### src/rtl/complex_mult_sequencer_if.sv
// Butterfly-side operand/result stream of the complex multiply sequencer.
// The master drives operands and result ready; the slave is the sequencer.
interface complex_mult_sequencer_if;
    logic               in_valid;
    logic               in_ready;
    logic signed [15:0] ar;
    logic signed [15:0] ai;
    logic signed [15:0] br;
    logic signed [15:0] bi;
    logic               out_valid;
    logic               out_ready;
    logic signed [15:0] out_re;
    logic signed [15:0] out_im;
    logic               err;

    modport master (
        output in_valid, ar, ai, br, bi, out_ready,
        input  in_ready, out_valid, out_re, out_im, err
    );

    modport slave (
        input  in_valid, ar, ai, br, bi, out_ready,
        output in_ready, out_valid, out_re, out_im, err
    );
endinterface

### src/rtl/complex_mult_sequencer.sv
// Sequences one shared pipelined Q1.15 multiplier through the four products of a complex multiply.
// Define COMPLEX_CONJ_EN to add conj_b, which multiplies by conj(b) instead of b.
module complex_mult_sequencer #(
    parameter int unsigned DONE_TIMEOUT = 15
) (
    input  logic                     clk,
    input  logic                     reset,
    complex_mult_sequencer_if.slave  bus,
`ifdef COMPLEX_CONJ_EN
    input  logic                     conj_b,
`endif
    output logic                     mul_enable,
    output logic [15:0]              mul_a,
    output logic [15:0]              mul_b,
    input  logic [15:0]              mul_product,
    input  logic                     mul_done
);
    localparam int unsigned TW = $clog2(DONE_TIMEOUT + 1);

    typedef enum logic [2:0] {IDLE, ISSUE, WAIT, COMBINE, OUTPUT} state_t;

    state_t             state, next_state;
    logic [1:0]         idx;
    logic [2:0]         done_cnt, done_cnt_next;
    logic [TW-1:0]      timer;
    logic signed [15:0] ar_q, ai_q, br_q, bi_q;
    logic signed [15:0] p [4];
    logic signed [16:0] diff, sum;
    logic               accept, issue, capture, combine, timeout;

    function automatic logic signed [15:0] sat16(input logic signed [16:0] v);
        if (v > 17'sd32767)
            return 16'sh7fff;
        else if (v < -17'sd32768)
            return 16'sh8000;
        else
            return v[15:0];
    endfunction

`ifdef COMPLEX_CONJ_EN
    function automatic logic signed [15:0] neg_sat(input logic signed [15:0] v);
        return (v == 16'sh8000) ? 16'sh7fff : -v;
    endfunction
`endif

    assign diff = $signed({p[0][15], p[0]}) - $signed({p[1][15], p[1]});
    assign sum  = $signed({p[2][15], p[2]}) + $signed({p[3][15], p[3]});

    always_ff @(posedge clk) begin
        if (reset)
            state <= IDLE;
        else
            state <= next_state;
    end

    // Control strobes; dones are only meaningful while a transaction is in flight.
    always_comb begin
        accept        = (state == IDLE) && bus.in_valid && bus.in_ready;
        issue         = (state == ISSUE);
        combine       = (state == COMBINE);
        capture       = mul_done && (done_cnt < 3'd4) &&
                        ((state == ISSUE) || (state == WAIT) || (state == COMBINE));
        done_cnt_next = done_cnt + {2'b00, capture};
        timeout       = (state == WAIT) && (done_cnt_next != 3'd4) &&
                        (timer == TW'(DONE_TIMEOUT - 1));
    end

    always_comb begin
        next_state = state;
        case (state)
            IDLE:    if (accept) next_state = ISSUE;
            ISSUE:   if (idx == 2'd3) next_state = WAIT;
            WAIT: begin
                if (done_cnt_next == 3'd4)
                    next_state = COMBINE;
                else if (timeout)
                    next_state = OUTPUT;
            end
            COMBINE: next_state = OUTPUT;
            OUTPUT:  if (bus.out_ready) next_state = IDLE;
            default: next_state = IDLE;
        endcase
    end

    always_ff @(posedge clk) begin
        if (reset) begin
            bus.in_ready  <= 1'b0;
            bus.out_valid <= 1'b0;
            bus.out_re    <= '0;
            bus.out_im    <= '0;
            bus.err       <= 1'b0;
            mul_enable    <= 1'b0;
            mul_a         <= '0;
            mul_b         <= '0;
            idx           <= '0;
            done_cnt      <= '0;
            timer         <= '0;
            ar_q          <= '0;
            ai_q          <= '0;
            br_q          <= '0;
            bi_q          <= '0;
            for (int unsigned i = 0; i < 4; i++) p[i] <= '0;
        end else begin
            bus.in_ready  <= (next_state == IDLE);
            bus.out_valid <= (next_state == OUTPUT);
            mul_enable    <= issue;
            done_cnt      <= done_cnt_next;

            if (accept) begin
                ar_q     <= bus.ar;
                ai_q     <= bus.ai;
                br_q     <= bus.br;
`ifdef COMPLEX_CONJ_EN
                bi_q     <= conj_b ? neg_sat(bus.bi) : bus.bi;
`else
                bi_q     <= bus.bi;
`endif
                bus.err  <= 1'b0;
                idx      <= '0;
                done_cnt <= '0;
                timer    <= '0;
            end

            if (issue) begin
                case (idx)
                    2'd0:    begin mul_a <= ar_q; mul_b <= br_q; end
                    2'd1:    begin mul_a <= ai_q; mul_b <= bi_q; end
                    2'd2:    begin mul_a <= ar_q; mul_b <= bi_q; end
                    default: begin mul_a <= ai_q; mul_b <= br_q; end
                endcase
                idx <= idx + 2'd1;
            end else begin
                mul_a <= '0;
                mul_b <= '0;
            end

            if (capture)
                p[done_cnt[1:0]] <= mul_product;

            if (state == WAIT)
                timer <= timer + 1'b1;

            if (timeout) begin
                bus.err    <= 1'b1;
                bus.out_re <= '0;
                bus.out_im <= '0;
            end

            if (combine) begin
                bus.out_re <= sat16(diff);
                bus.out_im <= sat16(sum);
            end
        end
    end
endmodule

### src/flat_wrapper.sv
// flat-port wrapper written by rule: the top's interface ports become plain ports
module complex_mult_sequencer_flat 
#(
    parameter int unsigned DONE_TIMEOUT = 15
)
  (clk, reset, mul_enable, mul_a, mul_b, mul_product, mul_done, bus_in_valid, bus_ar, bus_ai, bus_br, bus_bi, bus_out_ready, bus_in_ready, bus_out_valid, bus_out_re, bus_out_im, bus_err);
  complex_mult_sequencer_if bus_i ();
  input  logic clk;
  input  logic reset;
  output logic mul_enable;
  output logic [15:0] mul_a;
  output logic [15:0] mul_b;
  input  logic [15:0] mul_product;
  input  logic mul_done;
  input wire logic [$bits(bus_i.in_valid)-1:0] bus_in_valid;
  input wire logic [$bits(bus_i.ar)-1:0] bus_ar;
  input wire logic [$bits(bus_i.ai)-1:0] bus_ai;
  input wire logic [$bits(bus_i.br)-1:0] bus_br;
  input wire logic [$bits(bus_i.bi)-1:0] bus_bi;
  input wire logic [$bits(bus_i.out_ready)-1:0] bus_out_ready;
  output wire logic [$bits(bus_i.in_ready)-1:0] bus_in_ready;
  output wire logic [$bits(bus_i.out_valid)-1:0] bus_out_valid;
  output wire logic [$bits(bus_i.out_re)-1:0] bus_out_re;
  output wire logic [$bits(bus_i.out_im)-1:0] bus_out_im;
  output wire logic [$bits(bus_i.err)-1:0] bus_err;
  assign bus_i.in_valid = bus_in_valid;
  assign bus_i.ar = bus_ar;
  assign bus_i.ai = bus_ai;
  assign bus_i.br = bus_br;
  assign bus_i.bi = bus_bi;
  assign bus_i.out_ready = bus_out_ready;
  assign bus_in_ready = bus_i.in_ready;
  assign bus_out_valid = bus_i.out_valid;
  assign bus_out_re = bus_i.out_re;
  assign bus_out_im = bus_i.out_im;
  assign bus_err = bus_i.err;
  complex_mult_sequencer #(.DONE_TIMEOUT(DONE_TIMEOUT)) u_core (.clk(clk), .reset(reset), .bus(bus_i), .mul_enable(mul_enable), .mul_a(mul_a), .mul_b(mul_b), .mul_product(mul_product), .mul_done(mul_done));
endmodule
### config.mk
export PLATFORM = asap7
export DESIGN_NAME = complex_mult_sequencer_flat
export DESIGN_NICKNAME = d
export VERILOG_FILES = /design/src/rtl/complex_mult_sequencer_if.sv /design/src/rtl/complex_mult_sequencer.sv /design/src/flat_wrapper.sv
export SDC_FILE = /design/constraint.sdc
export NUM_CORES = 1
export LEC_CHECK = 0
export BUFFER_PORTS_ARGS = -buffer_cell BUFx3_ASAP7_75t_R
export CAP_MARGIN = 20
export CORE_MARGIN = 1.5
export CORE_UTILIZATION = 30
export CORNER = TC
export DETAILED_ROUTE_END_ITERATION = 10
export GPL_ROUTABILITY_DRIVEN = 0
export SLEW_MARGIN = 10
export SYNTH_ARGS = -nofsm -noshare
export SYNTH_HDL_FRONTEND = slang
export SYNTH_SLANG_ARGS = --single-unit
### constraint.sdc
# times in ps, capacitances in fF
create_clock -name clk -period 600 [get_ports clk]
set_input_delay 120 -clock clk [delete_from_list [all_inputs] [get_ports clk]]
set_output_delay 120 -clock clk [all_outputs]
set_load 10 [all_outputs]
==> summary.txt, run 1 <==
Synthesis
  – Cell variety after synth: 42
  – Cell taking the most area after synthesis: DFFHQNx1
  – Synth top area cells: DFFHQNx1 40%, OA211x2 10%, NAND2x1 5.1%
  – Gate Count Post-Synth: 1124
  – YS warnings: 1
  – Post-synthesis sequential element count: 207
  – Seq/Total Area, Yosys: 0.404
  – Mapped Area: 149 µm²
  – Syn Area/Cell: 0.133 µm²
  – Synth top area share: 0.404
  – Syn_nets: 1213
  – Asr flop ratio synth: 0
  – Main synth FF type: DFFHQNx1

Placement
  – Post-DP HPWL: 2280 µm
  – I/O Buffers: 152
  – Post-DP Area: 163 µm²

Finish
  – Area Growth Syn to Fin: 13.5%
  – Commonest non-fill, non-tap cell in the layout: DFFHQNx1
  – # nets final: 1319
  – Cell area after layout: 170 µm²
  – Antenna cell count: 0
  – Most frequent cells in the layout: 207 x DFFHQNx1, 160 x BUFx3, 154 x INVx1, 128 x OA211x2, 87 x NAND2x1
  – Share of cells above drive strength 1: 0.451
  – Layout fillers: 2197

STA
  – Fin Clk Skew: 7.48 ps
  – Period utilization: 0.838
  – Final hold viol count: 0
  – Final setup TNS: 0 ps
  – Pins Over Slew Limit: 0
  – Fmax: 1.99 GHz
  – Rel. slew slack: 0.178
  – Crit path time final: 503 ps
  – RSZ-0062 raised after global routing: no
  – Final setup viols: 0
  – Worst-margin pin slew: 263 ps

Die
  – Initial core utilization: 0.303
  – Die area: 641 µm²
  – Core area: 493 µm²
  – Die H: 25.3 µm
  – IO Count: 153
  – Row cnt: 82
  – DIE WIDTH: 25.3 µm

Clock network
  – Worst-case clock buffer depth: 3
  – Root buffer cell: BUFx8
  – Clock Latency Late Sink: 82 ps
  – H-tree Lvls: 1
  – Post-CTS setup buffers: 0
  – Clock buffer count from CTS: 14
  – CTS clock-pin slew for the worst setup and hold paths: 16 ps
  – Resize count post-CTS: 0
  – CTS tree: done
  – Post-CTS Hold Fix Bufs: 0
  – Sink Count: 207

Power and ir drop
  – Peak supply drop: 2.25 mV
  – Power density over the cells: 5360 nW/µm²
  – Switching Share: 0.236
  – Combinational share of power: 0.122
  – Flop pwr share: 0.483
  – Int Power: 0.694 mW
  – P_sw: 0.214 mW
  – Leak pwr: 178 nW
  – Clk network pwr share: 0.395

Detailed routing
  – Initial DRC Count: 200
  – Wire per inst: 2.27 µm
  – Total number of vias: 9965
  – Antenna Violating Nets Remaining: 0
  – # DRC: 0
  – Drt first pass iters: 4
  – Wirelength, routed: 3180 µm
  – Vias per Instance: 7.11

Worst setup path
  – Critical Path Fanout Max: 10
  – Nature of the critical path startpoint: flip-flop
  – Crit path cell chain: INVx1 > OA211x2 > OR4x1 > OA21x2 > AO211x2 > MAJx2 > MAJx2 > FAx1 > OR2x2 > OR2x2 > OA211x2 > NOR2x1
  – FF-to-FF Start: u_core.p[0][5]
  – CP max stage delay: 60 ps
  – Critical Path Start: u_core.p[0][5]
  – Worst Setup End Kind: flip-flop
  – WS Path Type: flip-flop to flip-flop
  – Critical Path RT: 665 ps
  – Cell with the largest stage delay on the worst path: DFFHQNx1
  – Worst endpoint data arrival time: 567 ps

Job
  – Max cap viols: 0

Outcome
  – Status: complete, no violations

Worst hold path
  – Hold Path Class: primary input to flip-flop
  – Worst hold start: mul_product[13]

Global routing
  – Largest net degree at the start of global routing: 106
  – Tot GR Track Use: 0.0578
  – First-pass GRT wire length: 4890 µm
  – Vias in the first global route: 9049
  – GR Overflow Total: 0
metrics by stage:
step | utilization | worst slack [ps] | hold WS (ps) | total power, mW | instances
2_1_floorplan | - | 108 | 61.8 | 0.538 | 1124
3_3_place_gp | 0.330 | 108 | 67.8 | 0.562 | 1376
3_5_place_dp | 0.330 | 99.3 | 67.8 | 0.562 | 1376
4_1_cts | 0.343 | 96.4 | 59.2 | 0.914 | 1400
5_1_grt | 0.344 | 78.6 | 56.2 | 0.931 | 1402
6_report | 0.344 | 97.1 | 63.4 | 0.908 | 1402
final timing paths:
kind | end | cells after the start | slack [ps]
max | u_core.bus.out_re[4] | 12 | 97
min | u_core.p[0][13] | 2 | 63
max reg2reg | u_core.bus.out_re[4] | 12 | 97
min reg2reg | u_core.p[1][15] | 2 | 68
power groups by stage:
stage | sequential, mW | combinational, mW | clock (mW)
global placement | 0.452 | 0.110 | 0
CTS | 0.439 | 0.110 | 0.365
global route | 0.438 | 0.117 | 0.376
floorplan | 0.451 | 0.0863 | 0
finish | 0.439 | 0.111 | 0.359
detailed placement | 0.452 | 0.110 | 0
kinds of logic after synthesis:
| logic type | share of synthesized area |
|---|---|
| buffers and inverters | 0.0836 |
| AOI/OAI and AO/OA | 0.269 |
| xor gates and xnor gates | 0.0540 |
| adders and majority gates | 0.0230 |
| and+or+nand+nor | 0.166 |
| DFF | 0.404 |
layout make-up:
type	count	area, µm²	area share
flip-flops and latches	207	60.4	0.356
clock inverters	2	0.452	0.00267
well taps	164	4.78	0.0282
inverters	155	6.79	0.0401
repair buffers	163	14.8	0.0872
multi-input cells	689	76.5	0.451
clock buffers	22	5.88	0.0346
sequential cells by signal, indices dropped and copies added (netlist names):
name                  cells
u_core.bus.err            1
u_core.bus.out_im        16
u_core.br_q              16
u_core.bus.out_re        16
u_core.bus.in_ready       1
u_core.mul_enable         1
u_core.mul_a             16
u_core.ar_q              16
u_core.timer              4
u_core.ai_q              16
u_core.state              2
u_core.idx                2
u_core.done_cnt           3
u_core.bus.out_valid      1
u_core.p                 64
u_core.mul_b             16
u_core.bi_q              16
cell usage after synthesis (2+ instances only):
| cell type | number |
|---|---|
| XNOR2x2 | 39 |
| NAND2x1 | 87 |
| NAND3x1 | 8 |
| AO21x1 | 37 |
| OA222x2 | 3 |
| AOI211x1 | 6 |
| AO32x1 | 13 |
| OA22x2 | 3 |
| FAx1 | 4 |
| AO21x2 | 2 |
| AND3x1 | 22 |
| NOR2x1 | 14 |
| OA21x2 | 64 |
| AOI22x1 | 2 |
| DFFHQNx1 | 207 |
| AO221x1 | 7 |
| AOI21x1 | 7 |
| OAI22x1 | 4 |
| AND4x1 | 6 |
| AO211x2 | 8 |
| OA211x2 | 128 |
| OR2x4 | 2 |
| OR3x1 | 31 |
| BUFx2 | 67 |
| OR4x1 | 8 |
| BUFx6f | 2 |
| BUFx3 | 3 |
| OAI21x1 | 50 |
| OR2x2 | 62 |
| INVx1 | 155 |
| XOR2x2 | 8 |
| MAJx2 | 20 |
| AND2x2 | 27 |
| AO22x1 | 7 |
| AND5x1 | 2 |
| XNOR2x1 | 3 |
critical path, delay by kind of cell, from the launching register on:
family | cells | cell delay [ps]
buffers and inverters | 1 | 22
AOI/OAI and AO/OA | 4 | 151
DFF | 1 | 60
and+or+nand+nor | 4 | 136
adders and majority gates | 3 | 115
routing by layer:
| metal | routed length [µm] | part of all wire | track usage | vias up |
|---|---|---|---|---|
| M7 | 0 | 0 | 0 | - |
| M6 | 0 | 0 | 0 | 0 |
| M5 | 110 | 0.035 | 0.0124 | 0 |
| M4 | 258 | 0.081 | 0.0203 | 90 |
| M3 | 1480 | 0.47 | 0.113 | 407 |
| M2 | 1330 | 0.42 | 0.135 | 5446 |
| M1 | - | - | - | 4022 |
(Power assumes the default switching activity.)
==> run 2: changes to the inputs <==
==> constraint.sdc (replaced) <==
# times in ps, capacitances in fF
create_clock -name clk -period 515 [get_ports clk]
set_input_delay 103 -clock clk [delete_from_list [all_inputs] [get_ports clk]]
set_output_delay 103 -clock clk [all_outputs]
set_load 10 [all_outputs]
==> run 2 against run 1 <==
  * Wire length decreased by 0.53%
  * Power grew 13%
  * Combinational power grew 15%
  * Sequential share of layout area rose by 0.16 points
  * Non-clock buffer count is 4 higher
  * Die area unchanged
  * Worst hold slack worse by 18 ps
  * Clock power grew 7.0%
  * Design area decreased by 0.46%
  * Global-route usage about the same
  * Largest power group unchanged
==> summary.txt, run 2 (synthesized netlist as in run 1, its figures left out) <==
Detailed routing
  – Antenna Violating Nets Remaining: 0 (unchanged)
  – Wire per inst: 2.25 µm (-0.82%)
  – Vias per Instance: 7.05 (-0.78%)
  – M3 wire length: 1490 µm (+0.34%)
  – WL M4: 248 µm (-3.9%)
  – Initial DRC Count: 233 (+17%)
  – # DRC: 0 (unchanged)
  – WL M2: 1320 µm (-0.68%)
  – Drt first pass iters: 4 (unchanged)
  – Wirelength, routed: 3160 µm (-0.53%)
  – Total number of vias: 9915 (-0.50%)

Finish
  – Most frequent cells in the layout: 207 x DFFHQNx1, 164 x BUFx3, 154 x INVx1, 128 x OA211x2, 87 x NAND2x1
  – Antenna cell count: 0 (unchanged)
  – # nets final: 1323 (+0.30%)
  – Final Instance Count excl. Fillers: 1406 (+0.29%)
  – Max FFs per register: 64 (unchanged)
  – Share of cells above drive strength 1: 0.452 (+0.00177)
  – Commonest non-fill, non-tap cell in the layout: DFFHQNx1
  – Layout fillers: 2268 (+3.2%)
  – Area Growth Syn to Fin: 13.0%
  – Cell area after layout: 169 µm² (-0.46%)
  – Top reg by flops: u_core.p

Power and ir drop
  – P_sw: 0.245 mW (+14%)
  – Leak pwr: 177 nW (-0.37%)
  – Clk network pwr share: 0.375 (-0.020)
  – Power, Total: 1.02 mW (+13%)
  – Power density over the cells: 6060 nW/µm² (+13%)
  – Combinational share of power: 0.125 (+0.003)
  – Int Power: 0.777 mW (+12%)
  – Flop pwr share: 0.500 (+0.017)
  – Peak supply drop: 2.52 mV (+12%)
  – Switching Share: 0.240 (+0.00383)

Placement
  – Post-DP HPWL: 2320 µm (+1.8%)
  – I/O Buffers: 152 (unchanged)
  – Post-DP Area: 163 µm² (+0.43%)
  – Placed Cells incl. Taps: 1382 (+0.44%)

Global routing
  – GR Overflow Total: 0 (unchanged)
  – First-pass GRT wire length: 4890 µm (unchanged)
  – Tot GR Track Use: 0.0578 (about the same)
  – Largest net degree at the start of global routing: 97 (-8.5%)
  – Vias in the first global route: 9194 (+1.6%)

Die
  – DIE WIDTH: 25.3 µm (unchanged)
  – Die area: 641 µm² (unchanged)
  – Initial core utilization: 0.303 (unchanged)
  – Core area: 493 µm² (unchanged)
  – IO Count: 153 (unchanged)
  – Die H: 25.3 µm (unchanged)
  – Row cnt: 82 (unchanged)

STA
  – Final setup TNS: 0 ps (unchanged)
  – Fin Clk Skew: 6.29 ps (-1.20 ps)
  – Pins Over Slew Limit: 0 (unchanged)
  – Worst-margin pin slew: 181 ps (-82.4 ps)
  – Rel. slew slack: 0.436 (+0.257)
  – RSZ-0062 raised after global routing: no
  – Crit path time final: 491 ps (-12.2 ps)
  – Final setup viols: 0 (unchanged)
  – Final hold viol count: 0 (unchanged)
  – Fmax: 2.04 GHz (+2.5%)
  – Period utilization: 0.953 (+0.115)

Clock network
  – Worst-case clock buffer depth: 3 (unchanged)
  – CTS tree: done
  – Post-CTS Hold Fix Bufs: 0 (unchanged)
  – Post-CTS setup buffers: 0 (unchanged)
  – Resize count post-CTS: 0 (unchanged)
  – Root buffer cell: BUFx8
  – Clock buffer count from CTS: 14 (unchanged)
  – H-tree Lvls: 1 (unchanged)
  – CTS clock-pin slew for the worst setup and hold paths: 14 ps (-2 ps)
  – Clock Latency Late Sink: 82 ps (about the same)
  – Sink Count: 207 (unchanged)

Worst hold path
  – Hold Path Class: primary input to flip-flop

Worst setup path
  – Critical Path Fanout Max: 8 (-2)
  – WS Path Type: flip-flop to flip-flop
  – Worst Setup End Kind: flip-flop
  – Worst endpoint data arrival time: 556 ps (-11 ps)
  – Critical Path RT: 580 ps (-84 ps)
  – Nature of the critical path startpoint: flip-flop

Job
  – Max cap viols: 0 (unchanged)

Outcome
  – Status: complete, no violations
## run 2: worst paths after layout
path / from / end / slack (ps) / cells past startpoint
setup reg to reg: u_core.p[0][5] / u_core.bus.out_re[13] / 24 / 13
hold / removal: mul_product[12] / u_core.p[0][12] / 45 / 2
setup / recovery: u_core.p[0][5] / u_core.bus.out_re[13] / 24 / 13
hold reg to reg: u_core.p[1][15] / u_core.p[1][15] / 69 / 2
## run 2: final cells by class
cell class	instances	area, µm²	share of cell area
Clock buffer	21	5.21	0.0308
Inverter	155	6.79	0.0402
Tap cell	164	4.78	0.0283
Timing Repair Buffer	167	14.8	0.0879
Multi-Input combinational cell	689	76.5	0.453
Clock inverter	3	0.292	0.00173
Sequential cell	207	60.4	0.358
## run 2: layer usage
metal | GRT usage | share of wire | vias to the layer above
M4 | 0.0184 | 0.078 | 88
M1 | - | - | 4030
M7 | 0 | 0 | -
M6 | 0 | 0 | 0
M2 | 0.136 | 0.42 | 5389
M5 | 0.0119 | 0.034 | 0
M3 | 0.114 | 0.47 | 408
## run 2: stage by stage
step            util  setup slack, ps  hold WS [ps]
3_5_place_dp   0.332             25.7          68.1
6_report       0.343             24.3          44.9
4_1_cts        0.343             23.2          41.9
2_1_floorplan      -             22.6          61.8
3_3_place_gp   0.332             29.8          67.6
5_1_grt        0.343             4.69          41.2
## run 2: power groups by stage
stage	combinational [mW]	sequential, mW	clock, mW
detailed placement	0.128	0.527	0
global placement	0.128	0.527	0
finish	0.128	0.511	0.384
global route	0.135	0.511	0.404
CTS	0.128	0.512	0.391
floorplan	0.101	0.526	0
## run 2: worst max-delay path, cell delays in order (launching register included)
cell	delay, ps
DFFHQNx1	60
INVx1	22
OA211x2	43
OR4x1	40
OA21x2	29
AO211x2	27
MAJx2	29
MAJx2	30
FAx1	58
OR2x2	39
OR2x2	30
BUFx3	31
OA21x2	25
OAI22x1	12
==> run 3: changes to the inputs <==
--- a/config.mk
+++ b/config.mk
@@ -5,6 +5,7 @@
 export SDC_FILE = /design/constraint.sdc
 export NUM_CORES = 1
 export LEC_CHECK = 0
+export ABC_AREA = 1
 export BUFFER_PORTS_ARGS = -buffer_cell BUFx3_ASAP7_75t_R
 export CAP_MARGIN = 20
 export CORE_MARGIN = 1.5
==> run 3 against run 2 <==
  * Sequential share of layout area shrank 0.30 points
  * Largest cell class unchanged
  * Maximum frequency increased by 0.56%
  * Critical path type unchanged
  * Worst hold slack worse by 2.0 ps
  * Flip-flop and latch count did not move
  * Clock power increased by 3%
  * Setup slack improved by 2.7 ps
  * Non-clock buffer count decreased by 3
  * Power is 1.9% higher
==> summary.txt, run 3 <==
Outcome
  – Status: complete, no violations

Finish
  – Share of cells above drive strength 1: 0.335 (-0.117)
  – Seq. cell area: 60.4 µm² (unchanged)
  – Layout fillers: 2350 (+3.6%)
  – Multi-input gate area: 74.1 µm² (-3.2%)
  – Antenna cell count: 0 (unchanged)
  – Commonest non-fill, non-tap cell in the layout: INVx1
  – Most frequent cells in the layout: 238 x INVx1, 207 x DFFHQNx1, 162 x OA21x2, 160 x BUFx3, 82 x NOR2x1
  – Area Growth Syn to Fin: 12.5%
  – Max FFs per register: 64 (unchanged)
  – Top reg by flops: u_core.p
  – # nets final: 1403 (+6.0%)

Detailed routing
  – Vias per Instance: 6.80 (-3.5%)
  – Antenna Violating Nets Remaining: 0 (unchanged)
  – WL M2: 1400 µm (+6.1%)
  – Wirelength, routed: 3270 µm (+3.6%)
  – Total number of vias: 10.1k (+1.9%)
  – Initial DRC Count: 196 (-16%)
  – # DRC: 0 (unchanged)
  – WL M4: 260 µm (+4.8%)
  – M3 wire length: 1430 µm (-3.5%)
  – Drt first pass iters: 4 (unchanged)
  – Wire per inst: 2.20 µm (-1.9%)

STA
  – Rel. slew slack: 0.444 (+0.00856)
  – Crit path time final: 488 ps (-2.72 ps)
  – Final setup TNS: 0 ps (unchanged)
  – Final hold viol count: 0 (unchanged)
  – RSZ-0062 raised after global routing: no
  – Worst-margin pin slew: 178 ps (-2.74 ps)
  – Fin Clk Skew: 7.30 ps (+1.02 ps)
  – Final Hold Slack: 42.9 ps (-1.99 ps)
  – Period utilization: 0.948 (-0.00529)
  – Final setup viols: 0 (unchanged)
  – Pins Over Slew Limit: 0 (unchanged)
  – Fmax: 2.05 GHz (+0.56%)

Worst setup path
  – FF-to-FF path depth: 15 (+2)
  – FF-to-FF End: u_core.bus.out_re[12]
  – Critical Path RT: 578 ps (-2 ps)
  – Critical Path Fanout Max: 10 (+2)
  – Stages on the worst setup path: 15 (+2)
  – Worst endpoint data arrival time: 551 ps (-5 ps)
  – CP endpoint: u_core.bus.out_re[12]
  – Crit path cell chain: XNOR2x2 > INVx1 > NOR2x1 > AOI21x1 > OAI21x1 > AOI21x1 > OAI21x1 > AO21x1 > OA21x2 > FAx1 > NOR2x1 > AND2x2 > INVx1 > OA21x2 > AOI21x1
  – Cell with the largest stage delay on the worst path: FAx1
  – Buffers and inverters on the worst path: 2 (unchanged)
  – WS Path Type: flip-flop to flip-flop
  – FF-to-FF Start: u_core.p[1][6]
  – Worst Setup End Kind: flip-flop
  – Most Frequent Cell on Critical Path: AOI21x1
  – CP max stage delay: 67 ps (+8 ps)
  – Delay-heaviest family, CP: compound AO/OA/AOI/OAI gates
  – R2R Setup Slk: 27 ps (+3 ps)
  – Nature of the critical path startpoint: flip-flop
  – Critical Path Start: u_core.p[1][6]

Synthesis
  – Post-synthesis xor/xnor area fraction: 0.0530 (-0.000996)
  – Synth cell count leaders: 240 x INVx1, 207 x DFFHQNx1, 162 x OA21x2
  – Synth top area share: 0.399 (-0.00529)
  – Gate Count Post-Synth: 1193 (+6.1%)
  – Syn Area/Cell: 0.127 µm² (-4.5%)
  – Seq/Total Area, Yosys: 0.399 (-0.00529)
  – Cell taking the most area after synthesis: DFFHQNx1
  – Fraction of the mapped netlist area in adder cells: 0.00886 (-0.0142)
  – Main synth FF type: DFFHQNx1
  – Cell variety after synth: 35 (-17%)
  – Most numerous cell in the Yosys netlist: INVx1
  – Post-synthesis sequential element count: 207 (unchanged)
  – Simple-Gate Fraction of Synth Area: 0.135 (-0.0316)
  – Synth top area cells: DFFHQNx1 40%, OA21x2 11%, INVx1 6.9%
  – Mapped Area: 151 µm² (+1.3%)
  – Post-synthesis compound-gate area fraction: 0.293 (+0.0240)
  – Syn_nets: 1282 (+5.7%)
  – Largest family of logic cells by synthesized area: compound AO/OA/AOI/OAI gates
  – YS warnings: 1 (unchanged)
  – Asr flop ratio synth: 0 (unchanged)

Job
  – Max cap viols: 0 (unchanged)

Clock network
  – CTS tree: done
  – Root buffer cell: BUFx8
  – Worst-case clock buffer depth: 3 (unchanged)
  – CTS clock-pin slew for the worst setup and hold paths: 17 ps (+2 ps)
  – Sink Count: 207 (unchanged)
  – H-tree Lvls: 1 (unchanged)
  – Post-CTS Hold Fix Bufs: 0 (unchanged)
  – Post-CTS setup buffers: 0 (unchanged)
  – Resize count post-CTS: 0 (unchanged)
  – Clock buffer count from CTS: 14 (unchanged)
  – Clock Latency Late Sink: 83 ps (about the same)

Worst hold path
  – Hold Path Class: primary input to flip-flop

Placement
  – Post-DP HPWL: 2440 µm (+5.1%)
  – I/O Buffers: 152 (unchanged)

Power and ir drop
  – Leak pwr: 171 nW (-3.5%)
  – Peak supply drop: 2.24 mV (-11%)
  – Power, Total: 1.04 mW (+1.9%)
  – Flop pwr share: 0.488 (-0.012)
  – Combinational share of power: 0.131 (+0.006)
  – Int Power: 0.792 mW (+2.0%)
  – P_sw: 0.250 mW (+1.8%)
  – Clk network pwr share: 0.381 (+0.006)
  – Power density over the cells: 6120 nW/µm² (+1.0%)
  – Switching Share: 0.240 (-0.000289)

Global routing
  – Largest net degree at the start of global routing: 75 (-23%)
  – GR Overflow Total: 0 (unchanged)
  – Tot GR Track Use: 0.0604 (+0.00267)
  – Vias in the first global route: 9392 (+2.2%)
  – First-pass GRT wire length: 5070 µm (+3.6%)

Die
  – Die H: 25.5 µm (+0.58%)
  – Core area: 496 µm² (+0.73%)
  – IO Count: 153 (unchanged)
  – Die area: 648 µm² (+1.2%)
  – Row cnt: 82 (unchanged)
  – Initial core utilization: 0.305 (+0.00180)
  – DIE WIDTH: 25.5 µm (+0.58%)
-- run 3: changes by cell type after synthesis, moves of 29 or more --
cell / change
AOI21x1: +70
INVx1: +85
OR2x2: -59
OR3x1: -29
OA211x2: -125
OA21x2: +98
NOR2x1: +68
-- run 3: cell families after synthesis --
| kind of cell | count (synthesis) |
|---|---|
| AO/OA/AOI/OAI | 404 |
| buffers and inverters | 302 |
| AND/OR/NAND/NOR | 222 |
| flip-flops | 207 |
| XOR/XNOR | 50 |
| adder cells (fa/ha/maj) | 8 |
-- run 3: per-stage QoR --
step	util	cells	setup slack [ps]	instance area (µm²)
global route	0.343	1485	8.25	170
floorplan	-	1193	21.7	151
global placement	0.331	1461	35.8	164
finish	0.343	1485	27.0	170
CTS	0.343	1485	29.0	170
detailed placement	0.332	1462	28.0	165
-- run 3: layout make-up --
cell class                      instances  share of cell area
Sequential cell                       207               0.355
Multi-Input combinational cell        684               0.435
Inverter                              243              0.0631
Timing Repair Buffer                  164              0.0856
Tap cell                              164              0.0281
Clock buffer                           23              0.0333
-- run 3: worst min path at each step --
stage                               from              end  cells after the start
after global routing          bus_ar[11]  u_core.ar_q[11]                      2
after floorplan           u_core.bus.err   u_core.bus.err                      1
after global placement    u_core.bus.err   u_core.bus.err                      1
after CTS                     bus_bi[10]  u_core.bi_q[10]                      2
after detailed placement  u_core.bus.err   u_core.bus.err                      1
final                         bus_ai[15]  u_core.ai_q[15]                      2
-- run 3: routing by layer --
layer / up-vias / track usage / part of all wire
M7: - / 0 / 0
M6: 0 / 0 / 0
M5: 0 / 0.0215 / 0.055
M4: 123 / 0.0158 / 0.079
M3: 451 / 0.111 / 0.44
M2: 5451 / 0.148 / 0.43
M1: 4080 / - / -
-- run 3: power by group through the flow --
| stage | combinational, mW | clock, mW | sequential (mW) |
|---|---|---|---|
| final | 0.136 | 0.397 | 0.509 |
| after detailed placement | 0.136 | 0 | 0.524 |
| after global placement | 0.136 | 0 | 0.524 |
| after CTS | 0.137 | 0.404 | 0.509 |
| after global routing | 0.143 | 0.418 | 0.508 |
| after floorplan | 0.110 | 0 | 0.523 |
